--- src/rtl/ttl_serial_parity_tx.sv ---
// Serial frame transmitter: start bit, WIDTH data bits LSB first, generated parity, stop bit.
// Each registered output reflects the state it was computed from, so Q drops one edge after the load edge.
module ttl_serial_parity_tx #(
  parameter int WIDTH      = 8,
  parameter int DELAY_RISE = 0,
  parameter int DELAY_FALL = 0
) (
  input  logic             Clk,
  input  logic             Clear_bar,
  input  logic             Load_bar,
  input  logic             Odd,
  input  logic [WIDTH-1:0] D,
  output logic             Q,
  output logic             Busy,
  output logic             Done,
  output logic             Parity
);

  localparam int CW = $clog2(WIDTH + 1);
  localparam logic [CW-1:0] LAST_BIT = CW'(WIDTH - 1);

  typedef enum logic [2:0] {IDLE, START, DATA, PARITY, STOP} state_t;

  state_t           state;
  logic [WIDTH-1:0] shift;
  logic [CW-1:0]    cnt;
  logic             q_r;
  logic             busy_r;
  logic             done_r;
  logic             parity_r;

  // Even parity is the plain XOR chain; odd parity inverts it.
  function automatic logic gen_parity(input logic [WIDTH-1:0] d, input logic odd);
    return (^d) ^ odd;
  endfunction

  always_ff @(posedge Clk) begin
    if (!Clear_bar) begin
      state    <= IDLE;
      cnt      <= '0;
      q_r      <= 1'b1;
      busy_r   <= 1'b0;
      done_r   <= 1'b0;
      parity_r <= 1'b0;
    end else begin
      case (state)
        IDLE: begin
          q_r    <= 1'b1;
          busy_r <= 1'b0;
          done_r <= 1'b0;
          if (!Load_bar) begin
            shift    <= D;
            parity_r <= gen_parity(D, Odd);
            state    <= START;
          end
        end
        START: begin
          q_r    <= 1'b0;
          busy_r <= 1'b1;
          done_r <= 1'b0;
          cnt    <= '0;
          state  <= DATA;
        end
        DATA: begin
          q_r    <= shift[0];
          busy_r <= 1'b1;
          done_r <= 1'b0;
          shift  <= shift >> 1;
          if (cnt == LAST_BIT) begin
            state <= PARITY;
          end else begin
            cnt <= cnt + CW'(1);
          end
        end
        PARITY: begin
          q_r    <= parity_r;
          busy_r <= 1'b1;
          done_r <= 1'b0;
          state  <= STOP;
        end
        STOP: begin
          q_r    <= 1'b1;
          busy_r <= 1'b1;
          done_r <= 1'b1;
          // A load on the stop edge chains the next frame with no idle gap.
          if (!Load_bar) begin
            shift    <= D;
            parity_r <= gen_parity(D, Odd);
            state    <= START;
          end else begin
            state <= IDLE;
          end
        end
        default: state <= IDLE;
      endcase
    end
  end

  assign #(q_r      ? DELAY_RISE : DELAY_FALL) Q      = q_r;
  assign #(busy_r   ? DELAY_RISE : DELAY_FALL) Busy   = busy_r;
  assign #(done_r   ? DELAY_RISE : DELAY_FALL) Done   = done_r;
  assign #(parity_r ? DELAY_RISE : DELAY_FALL) Parity = parity_r;

endmodule

--- config.mk ---
export PLATFORM = asap7
export DESIGN_NAME = ttl_serial_parity_tx
export DESIGN_NICKNAME = d
export VERILOG_FILES = /design/src/rtl/ttl_serial_parity_tx.sv
export SDC_FILE = /design/constraint.sdc
export NUM_CORES = 1
export LEC_CHECK = 0
export BUFFER_PORTS_ARGS = -buffer_cell BUFx2_ASAP7_75t_R
export CORE_ASPECT_RATIO = 1.25
export CORE_MARGIN = 1
export CORE_UTILIZATION = 25
export CORNER = WC
export CTS_CLUSTER_SIZE = 10
export DETAILED_ROUTE_END_ITERATION = 7
export HOLD_SLACK_MARGIN = 6.0
export SETUP_SLACK_MARGIN = 50.0
export SLEW_MARGIN = 20
export SYNTH_ARGS = -nofsm -noshare
export SYNTH_HDL_FRONTEND = slang
export SYNTH_SLANG_ARGS = --single-unit --ignore-timing --ignore-initial --compat-mode --unroll-limit 50000
--- constraint.sdc ---
# times in ps, capacitances in fF
create_clock -name Clk -period 760 [get_ports Clk]
set_input_delay 76 -clock Clk [delete_from_list [all_inputs] [get_ports Clk]]
set_output_delay 76 -clock Clk [all_outputs]
set_load 2 [all_outputs]
After elaboration in Yosys (flattened, before gate mapping):

Index checks and enable logic that the tools add are counted.

* flip-flop bits (word level): 19
* bits of input ports: 12
* output and inout bits: 4
* word-level logic and storage cells: 44

* add/sub/neg operators: 1
* equal/unequal tests: 9
* mux-type cells: 11
* bitwise logic cells: 2
* reduce and logical (&&, ||, !) cells: 14

Operators by type and width (count)
* case mux 8 bit (2 select lines): 1
* case mux 3 bit (5 select lines): 1
* two-way mux 8 bit: 1
* inequality test 2 bit, second input constant: 4
* case mux 4 bit (2 select lines): 1
* nonzero test 2 bit: 4
* OR reduction 4 bit: 2
* parity 8 bit: 1
* == test 3 x 2 -> 1 bit, second input constant: 2
* two-way mux 3 bit: 2
* AND reduction 2 bit: 3
* adder 4 x 1 -> 4 bit, second input constant: 1
* == test 4 x 3 -> 1 bit, second input constant: 1
* two-way mux 4 bit: 1
* case mux 1 bit (2 select lines): 2
* case mux 1 bit (4 select lines): 1
* nonzero test 4 bit: 1
* == test 3 x 1 -> 1 bit, second input constant: 1
* == test 3 bit, second input constant: 1
* zero test 3 bit: 1
* AND reduction 3 bit: 1
* OR reduction 2 bit: 1
* two-way mux 1 bit: 1
* NOT 1 bit: 1
* bitwise XOR 1 bit: 1

Depth between registers and ports, before layout:

Gate-level depths: netlist of the first run.

* word-level depth: 4
* depth in mapped cells: 8
* mapped depth without buffers: 5

Least setup slack after synthesis of the first run:

Ideal clock, no wire load.

* path kind: register to register
* from: register state[2]
* to: register cnt[1]
* setup time: 30.0 ps
* arrival: 330.6 ps
* required time: 730.0 ps
* setup slack: 399.4 ps
* cell stages (with the launch flop): 7
* path buffers: 1
* clock period less this slack: 360.6 ps
* path through: DFFHQNx1 INVx1 OR3x1 BUFx6f OA21x2 OAI21x1 AND4x2

* word-level cells in the longest chain between the ends: 3
* elaborated cells on any way between the ends: 6
* classes of those cells: eq/ne: 3; mux: 1; reduce/logical: 2

Ends and longest elaborated chain
* start: declaration: line 24 `state_t state;`
* start signal: assignment: line 39 `state <= IDLE;`
* start signal: assignment: line 54 `state <= START;`
* start signal: assignment: line 62 `state <= DATA;`
* == test 3 x 2 -> 1 bit / == test 3 x 1 -> 1 bit (equally long branches): line 46 `case (state)`
* inequality test 2 bit (no line) / nonzero test 2 bit (equally long branches)
* AND reduction 2 bit (no line)
* end signal: assignment: line 72 `cnt <= cnt + CW'(1);`
* end: declaration: line 26 `logic [CW-1:0] cnt;`

Parallel ways exist; a longest one is shown, timed or not.
A chain may end at the register's enable or synchronous reset.

Final worst setup path of the first run:

Same ends and word-level chain as after synthesis.

==> impl_metrics.toml, run 1 <==
[finish]
drive_above_1_share_pct = 36.84
seq_area_um2 = 5.540
antenna_cells = 0
multi_input_area_um2 = 7.115
nNetsFinal = 127
final_core_util_pct = 30.54
finalNonFillerCells = 174
fill_cells = 274
area_delta_synth_final_pct = 18.01

[synth]
synth_nets = 115
synth_flop_cell = "DFFHQNx1"
synth-compound-area-share_pct = 21.99
async_flop_share_pct = 0
avgSynthCellArea_um2 = 0.1352
synthAdderAreaFrac_pct = 0
netlist_area_um2 = 13.92
synth_seq_cells = 19
yosys.area_share.simple_pct = 18.53
synth_comb_area_leader = "compound AO/OA/AOI/OAI gates"
synth_xor_area_share_pct = 10.58
yosys_warnings = 2
yosysSeqAreaShare_pct = 39.79
synth_cells = 103
yosysUniqueCellTypes = 22

[floorplan]
io_pins = 16
die_y_um = 10.34
start_util_pct = 25.88
die_area_um2 = 89.73
core_um2 = 53.80
die_w_um = 8.675
rows = 30

[global_routing]
grt.total_usage_pct = 2.884
grt_pass1_wl_um = 348
grt_max_degree = 20
grt_overflow = 0
grt_pass1_vias = 850

[timing]
hold_viol = 0
fin_setup_tns_ps = 0
period_share_pct = 62.02
finClkSkew_ps = 6.980
setup_violations = 0
fin_crit_ps = 471.4
max_freq_ghz = 2.121
rsz0062_at_grt = "no"
worst_slew_pin_slew_ps = 229.5
drv_slew = 0
max-slew-margin-rel_pct = 28.29

[routing]
drc = 0
wl_m2_um = 84
ant_nets = 0
wl_m3_um = 106
vias = 838
drt_wl_total_um = 208
m4_length_um = 17
drt_iter0_drc = 13
dr.pass1.iters = 3
avgRoutedWirePerCell_um = 1.195
via_per_inst = 4.816

[pwr]
power_mw = 0.06123
power.share.switching_pct = 26.91
combPwrFrac_pct = 23.5
pwr_density_cell_nw_per_um2 = 3726
p_leak_nw = 172.8
p_seq_share_pct = 52.7
ir_worst_vdd_mv = 0.5244
power.switching_mw = 0.01647
power.share.clock_pct = 23.8
p_int_mw = 0.04458

[clock_network]
cts_buffers = 3
clk_path_buf_depth = 2
worstSkewPairLatency_ps = 68
cts_sinks = 19
cts_resized = 0
cts_tree = "built"
cts-root-buf = "BUFx2"
cts-hold-fix-buffers = 0
clk_pin_slew_ps = 52
cts_max_level = 1
postCtsSetupBuffers = 0

[critical_path]
crit_family = "simple AND/OR/NAND/NOR gates"
reg2reg_slack_ps = 289
rr_startpoint = "state[2]"
slowest_stage = "OR3x1"
path_cells = "INVx1 > OR3x1 > OA21x2 > OR3x1 > AND4x2"
worstSetupStartpointType = "register"
worst-setup-path-type = "reg -> reg"
arrival_ps = 517
path_buf_inv = 1
max_stage_delay_ps = 123
end_kind = "register"
crit_fanout = 19
cp.required_ps = 806
path_common_cell = "OR3x1"
worstSetupStartpoint = "state[2]"

[placement]
post-place-cells = 170
hpwl_um = 174.8
gp_congestion = 0.4880
io_buffer_count = 15

[job]
cap_violations = 0

[worst_hold_path]
hold_path.class = "in -> reg"
min-delay-start = "Clear_bar"

[outcome]
status = "completed"
## per-stage QoR
step / setup slack (ps) / area (µm²) / hold slack (ps)
2_1_floorplan: 399.4 / 13.92 / 74.17
3_3_place_gp: 308.8 / 16.01 / 76.79
3_5_place_dp: 301.1 / 16.01 / 77.61
4_1_cts: 290.4 / 16.43 / 43.50
5_1_grt: 265.3 / 16.43 / 42.59
6_report: 288.6 / 16.43 / 45.11
## path summary, 6_finish.rpt
kind | end | depth (start not counted)
setup / recovery | cnt[1] | 5
hold / removal | Busy | 2
setup reg to reg | cnt[1] | 5
hold reg to reg | shift[1] | 1
## Yosys cell counts, types with 3 or more instances
cell type	n	share of area, %
AND3x1	6	3.8
OA211x2	11	9.2
BUFx2	4	2.1
INVx1	10	3.1
AOI21x1	9	7.5
AO21x1	3	1.9
NOR2x1	3	1.9
XOR2x2	3	3.5
NAND2x1	11	6.9
XNOR2x2	4	4.6
DFFHQNx1	19	40
OR3x1	5	3.1
## power groups by stage
stage	clock network [mW]	logic [mW]	registers (mW)
3_5_place_dp	0	0.0146	0.0332
3_3_place_gp	0	0.0144	0.0332
2_1_floorplan	0	0.0134	0.0327
5_1_grt	0.0156	0.0152	0.0326
6_report	0.0146	0.0144	0.0322
4_1_cts	0.0150	0.0146	0.0323
## cell type report
type / instances / area share, %
inverter: 11 / 3.106
sequential: 19 / 33.72
tap: 60 / 10.65
clock buffer: 4 / 2.573
multi-input combinational: 65 / 43.30
timing repair buffer: 15 / 6.655
## metal layers
| layer | vias up | share of wire [%] | global-route usage [%] |
|---|---|---|---|
| M1 | 362 | - | - |
| M2 | 450 | 40 | 5.827 |
| M3 | 24 | 51 | 5.983 |
| M4 | 2 | 8.2 | 1.632 |
| M5 | 0 | 0 | 0.5600 |
| M6 | 0 | 0 | 0 |
| M7 | - | 0 | 0 |
## sequential cells by signal, summed over array words and instances (netlist names)
register and count:
cnt 4, shift 8, state 3, Busy 1
Q 1, Parity 1, Done 1
## cell families after synthesis
kind of cell           after synthesis
AO/OA/AOI/OAI                       27
XOR/XNOR                             9
buffers and inverters               19
flip-flops                          19
AND/OR/NAND/NOR                     29
## layout by cell type (no fill, tap or decap)
master	n
AND3x1	6
OA211x2	11
INVx1	10
OR3x1	5
XNOR2x2	4
AO22x1	1
AND4x2	1
XOR2x2	3
OAI21x1	2
BUFx2	18
NOR2x1	3
BUFx10	1
AO21x1	3
OA21x2	1
DFFHQNx1	19
AND2x2	2
AOI21x1	9
NAND2x1	11
XNOR2x1	2
INVx3	1
OR4x1	1
Power figures use the tool's default switching activity.
==> inputs of run 2 (changes only) <==
clock period = 443 ps   (was 760 ps; I/O delays follow)
==> run 2 against run 1 <==
Setup slack lost 220 ps. Via count grew 3.9%. Combinational power grew 75%. Design area grew 0.62%. Critical endpoint is now shift[5]. Largest cell class unchanged.
==> impl_metrics.toml, run 2 (synthesis gave the netlist of run 1 again) <==
[critical_path]
end_kind = "register"
cp.required_ps = 489
worst-setup-path-type = "reg -> reg"
ff2ff_path_depth = 6
rr_startpoint = "state[0]"
arrival_ps = 416
reg2reg_slack_ps = 73
crit_fanout = 15
r2r-end = "shift[5]"
worstSetupStartpointType = "register"

[finish]
reg_top3 = "shift x8, cnt x4, state x3"
design_area_um2 = 16.53
drive_above_1_share_pct = 38.46
antenna_cells = 0
final_core_util_pct = 30.73
area_delta_synth_final_pct = 18.74
layout_common_cells = "BUFx2, DFFHQNx1, NAND2x1, OA211x2, INVx1"
nNetsFinal = 130
finalNonFillerCells = 177
final_common_cell = "BUFx2"
largest_register_ffs = 8
top_register = "shift"

[floorplan]
die_y_um = 10.34
io_pins = 16
core_um2 = 53.80
start_util_pct = 25.88
die_w_um = 8.675
rows = 30
die_area_um2 = 89.73

[global_routing]
grt_pass1_vias = 867
grt_overflow = 0
grt.total_usage_pct = 3.009
grt_max_degree = 16
grt_pass1_wl_um = 361

[routing]
drt_wl_total_um = 203
vias = 871
via_per_inst = 4.921
avgRoutedWirePerCell_um = 1.147
dr.pass1.iters = 2
ant_nets = 0
drt_iter0_drc = 6
drc = 0

[pwr]
ir_worst_vdd_mv = 0.8672
pwr_density_cell_nw_per_um2 = 5994
p_leak_nw = 174.0

[placement]
gp_congestion = 0.4863
hpwl_um = 169.6
post_dp_cell_area_um2 = 16.23
io_buffer_count = 15
post-place-cells = 173

[clock_network]
clk_path_buf_depth = 2
cts_max_level = 1
cts_buffers = 3
worstSkewPairLatency_ps = 67
cts_tree = "built"
postCtsSetupBuffers = 0
cts-hold-fix-buffers = 0
clk_pin_slew_ps = 50
cts_sinks = 19
cts-root-buf = "BUFx2"

[worst_hold_path]
min-delay-start = "Clear_bar"
hold_path.class = "in -> reg"
holdPathEnd = "state[2]"
worstHoldPathCells = 2

[timing]
hold_viol = 0
finClkSkew_ps = 6.549
period_share_pct = 83.46
worst_slew_pin_slew_ps = 125.8
drv_slew = 0
timing.hold.ws_ps = 19.99
rsz0062_at_grt = "no"
fin_setup_tns_ps = 0
setup_violations = 0
fin_crit_ps = 369.7
max_freq_ghz = 2.705
max-slew-margin-rel_pct = 60.69

[outcome]
status = "completed"

[job]
cap_violations = 0
## run 2: cell count changes in the layout (fill, tap and decap cells not counted)
cell	previous run	this run
BUFx10	1	0
BUFx2	18	21
BUFx3	0	1
## run 2: area by class of cell
cell class              instances  area (µm²)
clock buffers                   4      0.2916
fillers                       271       37.27
inverters                      11      0.5103
multi-input cells              65       7.115
flip-flops and latches         19       5.540
well taps                      60       1.750
repair buffers                 18       1.327
## run 2: worst max-delay path by stage
stage / startpoint / endpoint / slack [ps] / cells past startpoint
3_5_place_dp: state[0] / shift[5] / 61 / 6
6_report: state[0] / shift[5] / 73 / 6
5_1_grt: state[0] / shift[5] / 55 / 6
4_1_cts: state[0] / shift[5] / 54 / 6
2_1_floorplan: state[2] / cnt[1] / 82 / 6
3_3_place_gp: state[0] / shift[3] / 72 / 6
## run 2: timing repair
| item | in CTS | in global routing |
|---|---|---|
| endpoints found under the hold margin | 0 | 0 |
| endpoints found under the setup margin | 0 | 7 |
| resized for setup | 0 | 1 |
## run 2: layer usage
metal	wire (µm)	global-route usage, %
M4	19	1.995
M3	100	5.880
M6	0	0
M7	0	0
M2	82	6.258
M5	1	0.5600
## run 2: stage by stage
stage | setup WS [ps] | power (mW)
floorplan | 82.39 | 0.07890
global placement | 71.92 | 0.08183
detailed placement | 60.94 | 0.08222
CTS | 53.70 | 0.09973
global route | 55.19 | 0.1026
finish | 73.28 | 0.09911
## run 2: where the power goes
part / total [mW] / switching [mW] / internal (mW) / leakage [nW]
combinational: 0.0252 / 0.0116 / 0.0135 / 115
sequential: 0.0551 / 0.00467 / 0.0504 / 55.3
clock: 0.0188 / 0.0117 / 0.00716 / 3.77
## run 2: critical path, stage by stage, from the launching register on
cell and delay [ps]:
DFFHQNx1 117, INVx3 20, OR3x1 49, BUFx3 63, NAND2x1 20, OA211x2 60, AOI21x1 19
==> inputs of run 3 (changes only) <==
clock period = 371 ps   (was 443 ps; I/O delays follow)
==> run 3 against run 2 <==
Cell count grew 5.1%. Critical path depth fell by 1. Global-route usage rose by 0.21 points. Flip-flop and latch count did not move. Clock skew down 0.69 ps. Setup slack worse by 49 ps. First-iteration DRC count grew to 4.7 times the previous value. Total power is 23% higher. Non-clock buffer count grew 9.
==> impl_metrics.toml, run 3 (synthesis gave the netlist of run 1 again) <==
[timing]
setup_violations = 0
setup_slack_ps = 24.35
rsz0062_at_grt = "yes"
drv_slew = 0
finClkSkew_ps = 5.858
worst_slew_pin_slew_ps = 121.3
hold_viol = 0
fin_setup_tns_ps = 0
max_freq_ghz = 2.885
period_share_pct = 93.44
fin_crit_ps = 346.7
max-slew-margin-rel_pct = 62.10

[routing]
drc = 0
vias = 924
drt_wl_total_um = 224
avgRoutedWirePerCell_um = 1.204
drt_iter0_drc = 28
ant_nets = 0
dr.pass1.iters = 3
via_per_inst = 4.968

[outcome]
status = "completed"

[job]
cap_violations = 0

[finish]
final_common_cell = "BUFx2"
multi_input_area_um2 = 7.188
drive_above_1_share_pct = 44.44
largest_register_ffs = 8
final_core_util_pct = 32.25
fill_cells = 269
seq_area_um2 = 5.540
reg_top3 = "shift x8, cnt x4, state x3"
area_delta_synth_final_pct = 24.61
antenna_cells = 0
top_register = "shift"
nNetsFinal = 139
layout_common_cells = "BUFx2, DFFHQNx1, OA211x2"
design_area_um2 = 17.35

[clock_network]
cts_max_level = 1
cts-root-buf = "BUFx2"
clk_path_buf_depth = 2
worstSkewPairLatency_ps = 66
cts_tree = "built"
cts_sinks = 19
cts_buffers = 3
clk_pin_slew_ps = 50

[pwr]
ir_worst_vdd_mv = 1.138
pwr_density_cell_nw_per_um2 = 7015
p_leak_nw = 189.0
power_mw = 0.1217

[critical_path]
worst-setup-path-type = "reg -> reg"
end_kind = "register"
arrival_ps = 391
worstSetupStartpointType = "register"
crit_fanout = 6
cp.required_ps = 415

[floorplan]
core_um2 = 53.80
die_area_um2 = 89.73
rows = 30
die_y_um = 10.34
io_pins = 16
die_w_um = 8.675
start_util_pct = 25.88

[placement]
io_buffer_count = 15
post_dp_cell_area_um2 = 16.39
hpwl_um = 179.2
dp_slack_ps = 14.60
gp_congestion = 0.4735

[global_routing]
grt_pass1_vias = 928
grt.total_usage_pct = 3.221
grt_max_degree = 11
grt_pass1_wl_um = 377
grt_overflow = 0

[worst_hold_path]
hold_path.class = "in -> reg"
## run 3: cell count changes in the layout (fill, tap and decap cells not counted)
cell / change
BUFx2: +7
BUFx3: +1
BUFx6f: +1
NAND2x1: -1
NAND2x2: +1
OR3x1: -1
OR3x2: +1
## run 3: stage by stage
stage	hold WS (ps)	std cells
after floorplan	65.24	103
after global placement	76.48	175
after detailed placement	77.59	175
after CTS	7.709	184
after global routing	7.250	186
final	8.964	186
## run 3: cell type report
type                    count  area share, %
multi-input cells          65          41.43
flip-flops and latches     19          31.93
repair buffers             27          11.93
well taps                  60          10.08
inverters                  11          2.941
clock buffers               4          1.681
## run 3: where the power goes
part	internal (mW)	switching, mW	leakage [nW]	total, mW
Sequential	0.0601	0.00549	55.3	0.0657
Combinational	0.0185	0.0150	130	0.0336
Clock	0.00855	0.0139	3.77	0.0224
Total	0.0872	0.0343	189	0.122
## run 3: path summary, 6_finish.rpt
kind	start	to	slack, ps	cells after the start
max	state[0]	cnt[2]	24	5
min	Clear_bar	Busy	9	2
max reg2reg	state[0]	cnt[2]	24	5
min reg2reg	shift[3]	shift[3]	77	1
## run 3: repair_timing
action / CTS / global route
hold buffers: 0 / 0
gates cloned: 1 / 0
pin swaps: 3 / 5
resized for setup: 5 / 1
setup buffers: 4 / 2
setup endpoints to repair: 10 / 12
## run 3: routing by layer
metal  vias up  wire, µm  global-route usage, %
M1         386         -                      -
M2         490        77                  5.565
M3          38       117                  6.878
M4          10        17                  1.632
M5           0        11                  1.633
M6           0         0                      0
M7           -         0                      0
## run 3: critical path: stages (launching register included)
cell	delay [ps]
DFFHQNx1	114
INVx3	19
OR3x2	71
OA21x2	48
OR3x1	51
AOI21x1	21
